[src/rtl/fir_pkg.sv]
// Shared definitions for the fir datapath: default widths, coefficient scaling
// and the tap-window state encoding.
package fir_pkg;

    localparam int unsigned FIR_DATA_W = 32;
    localparam int unsigned FIR_NTAPS  = 6;
    localparam int unsigned COEF_FRAC  = 12;

    typedef enum logic [1:0] {
        FILL  = 2'd0,
        RUN   = 2'd1,
        FLUSH = 2'd2
    } win_state_t;

endpackage

[src/rtl/fir_shift_reg.sv]
// NTAPS-deep sample delay line; slot 0 (low bits) holds the newest sample.
module fir_shift_reg
    import fir_pkg::*;
#(
    parameter int unsigned DATA_W = FIR_DATA_W,
    parameter int unsigned NTAPS  = FIR_NTAPS
) (
    input  logic                    clk,
    input  logic                    rst_n,
    input  logic                    clr,
    input  logic                    shift_en,
    input  logic [DATA_W-1:0]       shift_in,
    output logic [NTAPS*DATA_W-1:0] taps
);

    logic [NTAPS*DATA_W-1:0] chain_q;

    // Clear wins over shift so a same-cycle sample is discarded by a partial flush.
    always_ff @(posedge clk or negedge rst_n) begin
        if (!rst_n) begin
            chain_q <= '0;
        end else if (clr) begin
            chain_q <= '0;
        end else if (shift_en) begin
            chain_q <= {chain_q[(NTAPS-1)*DATA_W-1:0], shift_in};
        end
    end

    assign taps = chain_q;

endmodule

[src/rtl/fir_tap_window.sv]
// Sliding window feeder for the fir datapath: collects samples, presents the last
// NTAPS as parallel taps over valid/ready, and drains the tail with zeros on flush.
module fir_tap_window
    import fir_pkg::*;
#(
    parameter int unsigned DATA_W     = FIR_DATA_W,
    parameter int unsigned NTAPS      = FIR_NTAPS,
    parameter bit          PRIME_ZERO = 1'b0
) (
    input  logic                    clk,
    input  logic                    rst_n,
    input  logic                    s_valid,
    output logic                    s_ready,
    input  logic [DATA_W-1:0]       s_data,
    input  logic                    flush,
    output logic                    m_valid,
    input  logic                    m_ready,
    output logic [NTAPS*DATA_W-1:0] taps,
    output logic                    flush_done
);

    localparam int unsigned         CNT_W     = $clog2(NTAPS + 1);
    localparam logic [CNT_W-1:0]    CNT_LAST  = CNT_W'(NTAPS - 1);
    localparam logic [CNT_W-1:0]    CNT_MAX   = CNT_W'(NTAPS);
    localparam win_state_t          RST_STATE = PRIME_ZERO ? RUN : FILL;

    win_state_t       state_q, state_d;
    logic [CNT_W-1:0] fill_cnt_q, fill_cnt_d;
    logic [CNT_W-1:0] flush_cnt_q, flush_cnt_d;
    logic             m_valid_d;
    logic             flush_done_d;
    logic             accept;
    logic             shift_en;
    logic             shift_zero;
    logic             clr;
    logic [DATA_W-1:0] shift_in;

    function automatic logic [CNT_W-1:0] sat_inc(input logic [CNT_W-1:0] v);
        return (v == CNT_MAX) ? v : v + 1'b1;
    endfunction

    assign s_ready  = rst_n && (state_q != FLUSH) && (!m_valid || m_ready);
    assign accept   = s_valid && s_ready;
    assign shift_in = shift_zero ? '0 : s_data;

    always_comb begin
        state_d      = state_q;
        fill_cnt_d   = fill_cnt_q;
        flush_cnt_d  = flush_cnt_q;
        m_valid_d    = m_valid && !m_ready;
        flush_done_d = 1'b0;
        shift_en     = 1'b0;
        shift_zero   = 1'b0;
        clr          = 1'b0;

        case (state_q)
            FILL: begin
                if (accept) begin
                    shift_en   = 1'b1;
                    fill_cnt_d = sat_inc(fill_cnt_q);
                    if (fill_cnt_q == CNT_LAST) begin
                        m_valid_d = 1'b1;
                        state_d   = RUN;
                    end
                end
                // A sample that completes the window turns this into a full-window flush.
                if (flush) begin
                    if (accept && (fill_cnt_q == CNT_LAST)) begin
                        state_d     = FLUSH;
                        flush_cnt_d = '0;
                    end else begin
                        clr          = 1'b1;
                        fill_cnt_d   = '0;
                        flush_done_d = 1'b1;
                        state_d      = RST_STATE;
                    end
                end
            end

            RUN: begin
                if (accept) begin
                    shift_en  = 1'b1;
                    m_valid_d = 1'b1;
                end
                if (flush) begin
                    state_d     = FLUSH;
                    flush_cnt_d = '0;
                end
            end

            FLUSH: begin
                if (flush_cnt_q != CNT_LAST) begin
                    if (!m_valid || m_ready) begin
                        shift_en    = 1'b1;
                        shift_zero  = 1'b1;
                        m_valid_d   = 1'b1;
                        flush_cnt_d = sat_inc(flush_cnt_q);
                    end
                end else if (m_valid && m_ready) begin
                    clr          = 1'b1;
                    fill_cnt_d   = '0;
                    flush_cnt_d  = '0;
                    m_valid_d    = 1'b0;
                    flush_done_d = 1'b1;
                    state_d      = RST_STATE;
                end
            end

            default: begin
                state_d = RST_STATE;
            end
        endcase
    end

    always_ff @(posedge clk or negedge rst_n) begin
        if (!rst_n) begin
            state_q     <= RST_STATE;
            fill_cnt_q  <= '0;
            flush_cnt_q <= '0;
            m_valid     <= 1'b0;
            flush_done  <= 1'b0;
        end else begin
            state_q     <= state_d;
            fill_cnt_q  <= fill_cnt_d;
            flush_cnt_q <= flush_cnt_d;
            m_valid     <= m_valid_d;
            flush_done  <= flush_done_d;
        end
    end

    fir_shift_reg #(
        .DATA_W (DATA_W),
        .NTAPS  (NTAPS)
    ) u_window (
        .clk      (clk),
        .rst_n    (rst_n),
        .clr      (clr),
        .shift_en (shift_en),
        .shift_in (shift_in),
        .taps     (taps)
    );

endmodule
[config.mk]
export PLATFORM = asap7
export DESIGN_NAME = fir_tap_window
export DESIGN_NICKNAME = d
export VERILOG_FILES = /design/src/rtl/fir_pkg.sv /design/src/rtl/fir_shift_reg.sv /design/src/rtl/fir_tap_window.sv
export SDC_FILE = /design/constraint.sdc
export NUM_CORES = 1
export LEC_CHECK = 0
export BUFFER_PORTS_ARGS = -buffer_cell BUFx2_ASAP7_75t_R
export CORE_MARGIN = 0.75
export CORE_UTILIZATION = 53
export CORNER = TC
export CTS_BUF_LIST = BUFx4_ASAP7_75t_R BUFx8_ASAP7_75t_R
export CTS_CLUSTER_SIZE = 10
export DETAILED_ROUTE_END_ITERATION = 10
export MAX_ROUTING_LAYER = M5
export PLACE_DENSITY = 0.82
export SKIP_LAST_GASP = 1
export SLEW_MARGIN = 20
export SYNTH_ARGS = -nofsm -noshare
export SYNTH_HDL_FRONTEND = slang
export SYNTH_SLANG_ARGS = --single-unit
[constraint.sdc]
# times in ps, capacitances in fF
create_clock -name clk -period 445 [get_ports clk]
set_clock_uncertainty 15 [all_clocks]
set_input_delay 66.75 -clock clk [delete_from_list [all_inputs] [get_ports clk]]
set_output_delay 66.75 -clock clk [all_outputs]
set_load 5 [all_outputs]
======== Word level (Yosys, flattened, before mapping) ========
Cells that the tools add are included.
W data, S select, Z words.
storage, ports and cells
  word-level logic and storage cells ...... 84
  bits in registers ....................... 202
  input port bits ......................... 37
  output and inout port bits .............. 195
operators by class
  equal/unequal tests ..................... 17
  add/sub/neg operators ................... 2
  mux-type cells .......................... 42
  reductions and logical operators ........ 17
operators with widths
  kind                   count
  $mux W192              2
  $mux W3                12
  $mux W32               1
  $ne A3 B3 Y1 const B   6
  $mux W1                14
  $mux W2                7
  $ne A2 B2 Y1 const B   6
  $eq A3 B3 Y1 const B   3
  $pmux W3 S3            1
  $reduce_and A7 Y1      1
  $add A3 B1 Y3 const B  2
  $logic_and A1 B1 Y1    6
  $pmux W2 S3            1
  $pmux W3 S2            1
  $reduce_and A5 Y1      1
  $pmux W1 S2            2
  $reduce_bool A2 Y1     2
  $pmux W1 S3            1
  $reduce_and A3 Y1      1
  $reduce_bool A3 Y1     1
  $eq A2 B1 Y1 const B   1
  $eq A2 B2 Y1 const B   1
  $logic_not A1 Y1       2
  $logic_not A2 Y1       1
  2 further kinds        2

======== Longest topological paths before layout ========
Gate-level depths: netlist of run 1.
  depth in word-level cells ............... 9
  mapped depth ............................ 9
  gate-level depth less buffers ........... 5

======== Cells and area by module ========
A second synthesis of run 1 with hierarchy kept.
unflattened totals
  cells, all modules ...................... 977
  area total of the unflattened synthesis .. 143.176 um^2
by module, submodules not included
  module          sequential area each (um^2)  area each (um^2)  times used  cells each
  fir_shift_reg   72.783                       130.301           1           866
  fir_tap_window  3.791                        12.874            1           111

======== Worst setup path before layout of run 1 ========
No wires, ideal clock.
  kind .................................... reg2reg
  start ................................... register m_valid
  end ..................................... register u_window.chain_q[100], in the netlist u_window.taps[100]
  arrival time ............................ 303.1 ps
  path slack .............................. 118.4 ps
  buffers on the path ..................... 3
  required time ........................... 421.5 ps
  cell stages (with the launch flop) ...... 9
  period minus slack after synthesis ...... 326.6 ps
  setup time .............................. 8.5 ps
  cell sequence ........................... DFFASRHQNx1 OA21x2 OA211x2 BUFx6f AO21x1 AO21x2 BUFx6f BUFx6f OA211x2
between the ends
  cells in the longest elaborated chain, start to end .. 9
  elaborated cells on any way between the ends .. 17
  those cells by class .................... mux (10); reduce/logical (7)
RTL lines
  what                                                    line                                        RTL
  from (decl)                                             fir_tap_window.sv:16                        output logic m_valid,
  from (signal assigned)                                  fir_tap_window.sv:126                       m_valid <= m_valid_d;
  $logic_not A1 Y1                                        fir_tap_window.sv:42, fir_tap_window.sv:93
  $logic_or A1 B1 Y1                                      fir_tap_window.sv:42, fir_tap_window.sv:93
  $logic_and A1 B1 Y1                                     fir_tap_window.sv:42                        assign s_ready = rst_n && (state_q != FLUSH) && (!m_valid || m_ready);
  $logic_and A1 B1 Y1                                     fir_tap_window.sv:43                        assign accept = s_valid && s_ready;
  $logic_and A1 B1 Y1                                     fir_tap_window.sv:68                        if (accept && (fill_cnt_q == CNT_LAST)) begin
  $mux W1                                                 fir_tap_window.sv:68
  $mux W1                                                 fir_tap_window.sv:67                        if (flush) begin
  $pmux W1 S2                                             fir_tap_window.sv:56                        case (state_q)
  $mux W192 / $reduce_bool A2 Y1 (equally long branches)  -
  to (signal assigned)                                    fir_shift_reg.sv:25                         chain_q <= {chain_q[(NTAPS-1)*DATA_W-1:0], shift_in};
  to (decl)                                               fir_shift_reg.sv:16                         logic [NTAPS*DATA_W-1:0] chain_q;
Parallel ways exist; a longest one is shown, timed or not.
A chain may end at the register's enable or synchronous reset.

======== Final worst setup path of run 1 ========
  start ................................... register state_q[1]
  end ..................................... register u_window.chain_q[79], in the netlist u_window.taps[79]
between the ends
  cells in the longest elaborated chain, start to end .. 9
  elaborated cells on any way between the ends .. 16
  those cells by class .................... eq/ne (3); mux (6); reduce/logical (7)
RTL lines
  what                                                    line                   RTL
  from (decl)                                             fir_tap_window.sv:27   win_state_t state_q, state_d;
  from (signal assigned)                                  fir_tap_window.sv:123  state_q <= state_d;
  $ne A2 B2 Y1                                            fir_tap_window.sv:42
  $logic_and A1 B1 Y1 (2 in a row)                        fir_tap_window.sv:42
  $logic_and A1 B1 Y1                                     fir_tap_window.sv:43
  $logic_and A1 B1 Y1                                     fir_tap_window.sv:68
  $mux W1                                                 fir_tap_window.sv:68
  $mux W1                                                 fir_tap_window.sv:67
  $pmux W1 S2                                             fir_tap_window.sv:56
  $mux W192 / $reduce_bool A2 Y1 (equally long branches)  -
Parallel ways exist; a longest one is shown, timed or not.

==> impl_metrics.toml, run 1 <==
[sta]
tightest_slew_ps = 280
timing.final.crit_period_ps = 404
setup-violations-final = 0
timing.fmax_mhz = 2480
hold_viol = 0
slew_headroom_pct = 12.4
post-route-period-util_pct = 90.8
finalSetupTns_ps = 0
maxSlewViolCount = 0
grt_setup_unrepaired = "no"

[cts]
cts_tree = "built"
cts_max_path_buffers = 3
clkSinkCount = 202
tritoncts.num_buffers = 24
clock_latency_ps = 95
ctsHtreeMaxLevel = 1
cts.repair.resized = 0
worst_setup_hold_path_clk_slew_ps = 15
clk_root_buffer_cell = "BUFx4_ASAP7_75t_R"

[setup_path]
start_kind = "register"
cp_max_fo = 92
max_stage_delay_ps = 95
timing.critical_path.buf_inv = 2
setup.worst_path.end_class = "register"
crit_chain = "INVx1, AND3x1, AO21x2, BUFx10, OA211x2"
crit_required_ps = 502
worst_ep_arrival_time_ps = 461
cp_slowest_cell = "DFFASRHQNx1_ASAP7_75t_R"
timing.critical_path.max_delay_family = "flip-flops"
worst-setup-path-type = "reg -> reg"

[global_route]
grt_first_pass_wirelength_mm = 4.14
grt_max_degree = 119
grt_pass1_vias = 8662
groute.usage.overall_pct = 13.3
grt_overflow_total = 0

[logic_synthesis]
syn_area_per_cell_um2 = 0.149
synthDominantAreaCellType = "DFFASRHQNx1_ASAP7_75t_R"
synth_top_cells_by_area = "DFFASRHQNx1_ASAP7_75t_R 56%, OA211x2_ASAP7_75t_R 17%, NAND2x1_ASAP7_75t_R 13%"
synth_top_cell_area_share_pct = 56.3
warnings_from_yosys = 1
post_synth_inst_count = 914
netlist-cell-type-count = 29
synth.cell_area_um2 = 136
synth-seq-cells = 202
synth_seq_area_share_pct = 56.3

[finish]
fin_nets = 1412
drive_above_1_share_pct = 39.2
design_area_um2 = 171
insertedDiodeCount = 0
areaGrowthSynthToFinish_pct = 25.5
fillcell_total = 1261

[placement]
io_port_bufs = 231
placedInstanceArea_um2 = 162
dpl.hpwl_mm = 1.89
gp_routability_congestion = 0.603

[status]
result_of_the_run = "completed"

[power]
p_leak_nw = 118
pwr_density_cell_nw_per_um2 = 6100
vdd.ir_drop.worst_uv = 3850
sw_frac_of_total_pct = 33.8
share_clk_of_total_power_pct = 36.6
power_w = 0.00104
net_load_switching_power_w = 0.000351
cellInternalPower_w = 0.000689
sequentialPowerShare_pct = 39.8
comb_power_share_pct = 23.6

[drt]
m4_length_um = 332
detailedRoute.firstIterationViolations = 304
dr_wl_m3_mm = 1.32
route.antenna.remaining_nets = 0
drc = 0
dr.pass1.iters = 4
wl_cell_um = 1.81
detail_route.wirelength.m2_um = 952
route.detailed.vias_per_inst = 6.48
drt-total-wl_mm = 2.71
routed-via-count = 9708

[die]
io_pins = 232
full_die_area_um2 = 307
placeableCoreArea_um2 = 255
placement_rows = 59
die_w_um = 17.5
floorplan.initialDensity_pct = 53.4
die_height_um = 17.5

[worst_hold_path]
min-delay-path-class = "in -> async"

[flow_run]
maximum_capacitance_violations = 0
==> per-layer routing <==
metal  track usage (%)  vias up  part of all wire, %
M4                3.45      154                   12
M6                   -        0                    0
M1                   -     3642                    -
M7                   -        -                    0
M3                20.4      729                   48
M5                2.35        0                  4.1
M2                24.2     5183                   35
==> state kept, by name (all words and copies together), names as in the netlist <==
signal and count:
fill_cnt_q 3, flush_cnt_q 3, flush_done 1, m_valid 1, state_q 2, u_window.taps 192
==> layout make-up <==
type	count	area [um2]	share of cell area, %
flip-flops and latches	202	76.6	44.9
tie cells	202	8.84	5.18
clock buffers	31	4.91	2.88
inverters	206	9.03	5.29
repair buffers	299	23.1	13.5
well taps	118	3.44	2.02
multi-input cells	440	44.8	26.3
==> repair_timing <==
| action | 4_1_cts | 5_1_grt |
|---|---|---|
| hold endpoints to repair | 66 | 22 |
| hold buffers | 36 | 22 |
| setup buffers | 0 | 0 |
==> tightest hold or removal path: stages <==
cell and delay, ps:
BUFx2_ASAP7_75t_R 13, BUFx5_ASAP7_75t_R 19, BUFx2_ASAP7_75t_R 17, BUFx6f_ASAP7_75t_R 33
==> Yosys cell counts <==
cell,number
OR2x4_ASAP7_75t_R,1
AO21x1_ASAP7_75t_R,9
INVx1_ASAP7_75t_R,205
AO21x2_ASAP7_75t_R,1
OR4x1_ASAP7_75t_R,1
AO32x1_ASAP7_75t_R,4
TIEHIx1_ASAP7_75t_R,1
OA222x2_ASAP7_75t_R,1
BUFx3_ASAP7_75t_R,1
OA21x2_ASAP7_75t_R,2
NOR2x1_ASAP7_75t_R,4
OR3x1_ASAP7_75t_R,3
BUFx2_ASAP7_75t_R,53
NAND3x1_ASAP7_75t_R,1
OA211x2_ASAP7_75t_R,195
BUFx6f_ASAP7_75t_R,11
AND5x1_ASAP7_75t_R,1
AND4x1_ASAP7_75t_R,1
OAI21x1_ASAP7_75t_R,2
AND2x2_ASAP7_75t_R,6
NAND2x1_ASAP7_75t_R,196
OR2x2_ASAP7_75t_R,2
OR5x2_ASAP7_75t_R,1
INVx2_ASAP7_75t_R,1
AO221x1_ASAP7_75t_R,1
DFFASRHQNx1_ASAP7_75t_R,202
AOI21x1_ASAP7_75t_R,1
OR5x1_ASAP7_75t_R,2
AND3x1_ASAP7_75t_R,5
==> power by group through the flow <==
| stage | registers, W | logic, W | clock network [W] |
|---|---|---|---|
| CTS | 0.000415 | 0.000240 | 0.000383 |
| detailed placement | 0.000422 | 0.000235 | 0 |
| global route | 0.000416 | 0.000256 | 0.000402 |
| finish | 0.000415 | 0.000245 | 0.000381 |
| global placement | 0.000422 | 0.000232 | 0 |
| floorplan | 0.000419 | 0.000175 | 0 |
==> layout by cell type (no fill, tap or decap), types with 3 or more instances in the layout <==
cell	netlist	routed
AND2x2_ASAP7_75t_R	6	6
AND3x1_ASAP7_75t_R	5	5
AO21x1_ASAP7_75t_R	9	8
AO32x1_ASAP7_75t_R	4	4
BUFx2_ASAP7_75t_R	53	288
BUFx4_ASAP7_75t_R	0	7
BUFx6f_ASAP7_75t_R	11	5
BUFx8_ASAP7_75t_R	0	24
DFFASRHQNx1_ASAP7_75t_R	202	202
INVx1_ASAP7_75t_R	205	205
NAND2x1_ASAP7_75t_R	196	196
NOR2x1_ASAP7_75t_R	4	4
OA211x2_ASAP7_75t_R	195	195
OR3x1_ASAP7_75t_R	3	3
TIEHIx1_ASAP7_75t_R	1	202
==> worst paths after layout <==
kind | from | end | slack, ps | depth (start not counted)
max | state_q[1]$_DFFE_PN0P_ | u_window.taps[79]$_DFFE_PN0P_ | 41 | 5
min | rst_n | flush_cnt_q[2]$_DFFE_PN0P_ | 4 | 4
max reg2reg | state_q[1]$_DFFE_PN0P_ | u_window.taps[79]$_DFFE_PN0P_ | 41 | 5
min reg2reg | flush_cnt_q[1]$_DFFE_PN0P_ | flush_cnt_q[1]$_DFFE_PN0P_ | 47 | 1
max in group asynchronous | rst_n | u_window.taps[66]$_DFFE_PN0P_ | 158 | 5
min in group clk | s_data[12] | u_window.taps[12]$_DFFE_PN0P_ | 6 | 3
==> cell families after synthesis <==
kind of cell / count (synthesis) / share of synthesized area, %
AOI/OAI and AO/OA: 216 / 18.4
buffers and inverters: 271 / 10.7
DFF: 202 / 56.3
other: 1 / 0.0322
and+or+nand+nor: 224 / 14.6
==> per-stage QoR <==
| step | util, % | hold WS, ps | cells | setup WS (ps) |
|---|---|---|---|---|
| 2_1_floorplan | - | 30.6 | 1115 | 118 |
| 3_3_place_gp | 63.5 | 46.7 | 1409 | 67.8 |
| 3_5_place_dp | 63.5 | 47.5 | 1409 | 62.4 |
| 4_1_cts | 66.4 | 1.54 | 1476 | 53.9 |
| 5_1_grt | 67.1 | 0.0494 | 1498 | 41.0 |
| 6_report | 67.1 | 3.73 | 1498 | 41.0 |
No activity file was read; power rests on OpenSTA's default activity.
==> inputs of run 2 (changes only) <==
CORE_UTILIZATION = 51   (was 53)
PLACE_DENSITY = not set   (was 0.82)
PLACE_DENSITY_LB_ADDON = 0.1   (was not set)
clock period = 359 ps   (was 445 ps; I/O delays follow)
==> run 2 against run 1 <==
Effect of this change: critical path depth increased by 1; cell area increased by 1.9%; worst hold slack improved by 2.5 ps; flip-flop and latch count unchanged; cell count increased by 2.4%; first-iteration DRC count decreased by 14%; clock power increased by 32%; non-clock buffer count increased by 29; die area increased by 3.6%; combinational power increased by 26%; power increased by 27%; count of clock-buffer cells in the layout increased by 3.
==> impl_metrics.toml, run 2 (synthesized netlist as in run 1, its figures left out) <==
[cts]
clock_latency_ps = 96
clk_root_buffer_cell = "BUFx4_ASAP7_75t_R"
tritoncts.num_buffers = 25
clkSinkCount = 202
cts_tree = "built"
cts_max_path_buffers = 3
ctsHtreeMaxLevel = 1
worst_setup_hold_path_clk_slew_ps = 16

[finish]
final_core_util_pct = 65.8
area_used_by_multi_input_combinational_logic_um2 = 44.8
mostFrequentLayoutCell = "BUFx2_ASAP7_75t_R"
insertedDiodeCount = 0
mostFrequentLayoutCells = "302 x BUFx2_ASAP7_75t_R, 205 x INVx1_ASAP7_75t_R, 202 x DFFASRHQNx1_ASAP7_75t_R, 202 x TIEHIx1_ASAP7_75t_R, 196 x NAND2x1_ASAP7_75t_R"
areaGrowthSynthToFinish_pct = 27.8
fin_nets = 1442
seqCellArea_um2 = 76.6
largest_register_ff_count = 192
fillcell_total = 1400
drive_above_1_share_pct = 40.7

[worst_hold_path]
min-delay-path-class = "in -> reg"

[die]
full_die_area_um2 = 318
io_pins = 232
floorplan.initialDensity_pct = 51.5
die_height_um = 17.8
die_w_um = 17.8
placement_rows = 60
placeableCoreArea_um2 = 264

[setup_path]
crit_required_ps = 430
cp_max_fo = 32
worst-setup-path-type = "reg -> reg"
timing.critical_path.max_delay_family = "compound AO/OA/AOI/OAI gates"
setup.worst_path.end_class = "register"
max_stage_delay_ps = 75
timing.critical_path.buf_inv = 1
start_kind = "register"
crit_chain = "OA21x2, OA211x2, BUFx3, AO21x1, OA21x2, OA211x2"
worst_ep_arrival_time_ps = 425
cp_slowest_cell = "DFFASRHQNx1_ASAP7_75t_R"

[global_route]
grt_first_pass_wirelength_mm = 4.28
grt_pass1_vias = 8621
grt_max_degree = 105
grt_overflow_total = 0
groute.usage.overall_pct = 13.1

[drt]
route.detailed.vias_per_inst = 6.28
routed-via-count = 9630
drc = 0
dr.pass1.iters = 4
drt-total-wl_mm = 2.67
wl_cell_um = 1.74
route.antenna.remaining_nets = 0
detailedRoute.firstIterationViolations = 261

[status]
result_of_the_run = "completed"

[sta]
timing.final.crit_period_ps = 353
setup-violations-final = 0
hold_viol = 0
finalSetupTns_ps = 0
timing.fmax_mhz = 2830
grt_setup_unrepaired = "no"
maxSlewViolCount = 0
slew_headroom_pct = 13.6
tightest_slew_ps = 277
post-route-period-util_pct = 98.4

[power]
p_leak_nw = 122
pwr_density_cell_nw_per_um2 = 7610
vdd.ir_drop.worst_uv = 5130

[placement]
dpl.hpwl_mm = 1.94
io_port_bufs = 231
gp_routability_congestion = 0.603

[flow_run]
maximum_capacitance_violations = 0
[run 2: metrics by stage]
| stage | hold WS, ps | setup slack, ps | cell area, um2 | power (W) | std cells |
|---|---|---|---|---|---|
| detailed placement | 48.4 | 23.2 | 163 | 0.000819 | 1426 |
| CTS | 2.67 | 12.4 | 174 | 0.00133 | 1533 |
| global route | 1.16 | 2.35 | 174 | 0.00137 | 1534 |
| floorplan | 17.7 | 32.4 | 145 | 0.000736 | 1115 |
| finish | 6.20 | 5.66 | 174 | 0.00132 | 1534 |
| global placement | 47.0 | 26.3 | 163 | 0.000816 | 1426 |
[run 2: tightest hold or removal path: stages]
cell and delay (ps):
BUFx2_ASAP7_75t_R 15, BUFx2_ASAP7_75t_R 17, BUFx2_ASAP7_75t_R 17, OA211x2_ASAP7_75t_R 30
[run 2: path summary, 6_finish.rpt]
kind                                             from                             to  slack, ps  cells past startpoint
max                                 m_valid$_DFF_PN0_  u_window.taps[11]$_DFFE_PN0P_          6                      6
min                                        s_data[10]  u_window.taps[10]$_DFFE_PN0P_          6                      4
max reg2reg                         m_valid$_DFF_PN0_  u_window.taps[11]$_DFFE_PN0P_          6                      6
min reg2reg                flush_cnt_q[1]$_DFFE_PN0P_     flush_cnt_q[1]$_DFFE_PN0P_         49                      1
max in group asynchronous                       rst_n     flush_cnt_q[1]$_DFFE_PN0P_         71                      6
min in group asynchronous                       rst_n   u_window.taps[0]$_DFFE_PN0P_         11                      5
[run 2: report_power, final]
part	switching (W)	internal (W)
clock	0.000222	0.000281
combinational	0.000192	0.000116
sequential	0.0000306	0.000483
total	0.000444	0.000880
[run 2: final cells by class]
class	instances	area share, %
inverters	206	5.19
repair buffers	328	14.8
well taps	120	2.01
flip-flops and latches	202	44.0
clock buffers	34	3.04
multi-input cells	440	25.8
tie cells	202	5.08
clock inverters	2	0.101
[run 2: what timing repair did]
action	4_1_cts	5_1_grt
hold endpoints to repair	142	1
setup buffers	0	0
gates resized for setup	0	0
hold buffers	71	1
[run 2: routing by layer]
| layer | routed length [um] | vias up | track usage [%] |
|---|---|---|---|
| M1 | - | 3706 | - |
| M4 | 305 | 153 | 3.66 |
| M7 | 0 | - | - |
| M2 | 1040 | 5172 | 24.5 |
| M5 | 103 | 0 | 2.50 |
| M6 | 0 | 0 | - |
| M3 | 1230 | 599 | 19.1 |
==> inputs of run 3 (changes only) <==
BUFFER_PORTS_ARGS = -buffer_cell BUFx3_ASAP7_75t_R   (was -buffer_cell BUFx2_ASAP7_75t_R)
==> run 3 against run 2 <==
Effect of this change: clock power barely moved; global-route usage about the same; largest power group unchanged; cell count grew 0.85%; flip-flop and latch count stayed put; wire length rose by 0.26%; setup slack improved by 8.8 ps; critical path type is now reg -> out; non-clock buffer count rose by 15; die area unchanged.
==> impl_metrics.toml, run 3 (synthesized netlist as in run 1, its figures left out) <==
[finish]
largest_register_ff_count = 192
insertedDiodeCount = 0
areaGrowthSynthToFinish_pct = 31.1
fillcell_total = 1401
final_core_util_pct = 67.5
mostFrequentLayoutCell = "BUFx3_ASAP7_75t_R"
mostFrequentLayoutCells = "242 x BUFx3_ASAP7_75t_R, 205 x INVx1_ASAP7_75t_R, 202 x DFFASRHQNx1_ASAP7_75t_R, 202 x TIEHIx1_ASAP7_75t_R, 196 x NAND2x1_ASAP7_75t_R"
drive_above_1_share_pct = 41.2
fin_nets = 1457

[global_route]
groute.usage.overall_pct = 13.1
grt_first_pass_wirelength_mm = 4.29
grt_overflow_total = 0
grt_pass1_vias = 8759
grt_max_degree = 105

[placement]
dpl.hpwl_mm = 1.92
io_port_bufs = 231
gp_routability_congestion = 0.581

[cts]
cts_max_path_buffers = 3
clk_root_buffer_cell = "BUFx4_ASAP7_75t_R"
cts_tree = "built"
ctsHtreeMaxLevel = 1
worst_setup_hold_path_clk_slew_ps = 15
tritoncts.num_buffers = 25
cts.repair.resized = 0
clkSinkCount = 202
clock_latency_ps = 96

[drt]
route.antenna.remaining_nets = 0
route.detailed.vias_per_inst = 6.24
drc = 0
dr.pass1.iters = 4
routed-via-count = 9651
drt-total-wl_mm = 2.68
detailedRoute.firstIterationViolations = 362
wl_cell_um = 1.73

[die]
placeableCoreArea_um2 = 264
die_w_um = 17.8
floorplan.initialDensity_pct = 51.5
die_height_um = 17.8
io_pins = 232
full_die_area_um2 = 318
placement_rows = 60

[sta]
post-route-period-util_pct = 96.0
finalSetupTns_ps = 0
slew_headroom_pct = 20.9
timing.fmax_mhz = 2900
tightest_slew_ps = 253
setup-violations-final = 0
maxSlewViolCount = 0
grt_setup_unrepaired = "no"
hold_viol = 0
timing.final.crit_period_ps = 345

[setup_path]
crit_required_ps = 290
regToRegEndpoint = "u_window.taps[174]$_DFFE_PN0P_"
worst_ep_arrival_time_ps = 276
setup.worst_path.end_class = "primary output"
start_kind = "register"
path_depth_of_the_worst_reg2reg_path = 8
cp_max_fo = 5
r2r_path_start = "state_q[1]$_DFFE_PN0P_"
crit_path_start = "state_q[1]$_DFFE_PN0P_"
setup.reg_to_reg.worst_slack_ps = 18
worst-setup-path-type = "reg -> out"

[worst_hold_path]
hold_path_end = "u_window.taps[3]$_DFFE_PN0P_"
worst_hold_startpoint = "s_data[3]"
min-delay-path-class = "in -> reg"
whs_path_depth = 4

[power]
comb_power_share_pct = 24.5
sw_frac_of_total_pct = 33.2
vdd.ir_drop.worst_uv = 4070
p_leak_nw = 134
cellInternalPower_w = 0.000897
pwr_density_cell_nw_per_um2 = 7530
share_clk_of_total_power_pct = 37.3
sequentialPowerShare_pct = 38.2
net_load_switching_power_w = 0.000445

[flow_run]
maximum_capacitance_violations = 0

[status]
result_of_the_run = "completed"
-- run 3: metal layers --
layer | GRT usage (%) | up-vias | wire length (um)
M3 | 19.6 | 588 | 1270
M1 | - | 3734 | -
M2 | 23.7 | 5189 | 1010
M6 | - | 0 | 0
M5 | 2.29 | 0 | 95
M7 | - | - | 0
M4 | 4.12 | 140 | 312
-- run 3: cell type report --
cell class	instances	area (um2)	area share (%)
clock buffer	32	5.23	2.94
clock inverter	2	0.175	0.0981
timing repair buffer	343	30.1	16.9
tap	120	3.50	1.96
inverter	206	9.03	5.06
tie	202	8.84	4.95
sequential	202	76.6	42.9
multi-input combinational	440	44.8	25.1
-- run 3: worst max-delay path by stage --
stage / endpoint / slack (ps)
floorplan: u_window.taps[100]$_DFFE_PN0P_ / 32
global placement: u_window.taps[151]$_DFFE_PN0P_ / 29
detailed placement: u_window.taps[109]$_DFFE_PN0P_ / 28
CTS: s_ready / 0.8
global route: s_ready / 3
finish: s_ready / 14
-- run 3: what timing repair did --
item	CTS	global route
setup buffers	0	2
setup endpoints to repair	0	1
hold endpoints to repair	138	44
hold buffers	73	12
-- run 3: through the flow --
| stage | total power [W] | worst slack (ps) | area, um2 | instances | hold slack, ps |
|---|---|---|---|---|---|
| 3_5_place_dp | 0.000835 | 27.7 | 166 | 1425 | 50.4 |
| 2_1_floorplan | 0.000736 | 32.4 | 145 | 1115 | 17.7 |
| 4_1_cts | 0.00134 | 0.805 | 177 | 1532 | 1.47 |
| 5_1_grt | 0.00139 | 2.91 | 178 | 1547 | 0.104 |
| 6_report | 0.00134 | 14.4 | 178 | 1547 | 6.24 |
| 3_3_place_gp | 0.000833 | 28.8 | 166 | 1425 | 46.9 |
-- run 3: power groups by stage --
stage	clock network, W	logic [W]	registers (W)
2_1_floorplan	0	0.000217	0.000519
3_3_place_gp	0	0.000310	0.000523
3_5_place_dp	0	0.000312	0.000523
4_1_cts	0.000506	0.000325	0.000514
5_1_grt	0.000528	0.000345	0.000516
6_report	0.000501	0.000329	0.000513
-- run 3: worst max-delay path: stages (launching register included) --
cell                     delay [ps]
DFFASRHQNx1_ASAP7_75t_R          74
INVx1_ASAP7_75t_R                27
NAND2x1_ASAP7_75t_R              29
AND2x2_ASAP7_75t_R               24
BUFx3_ASAP7_75t_R                22
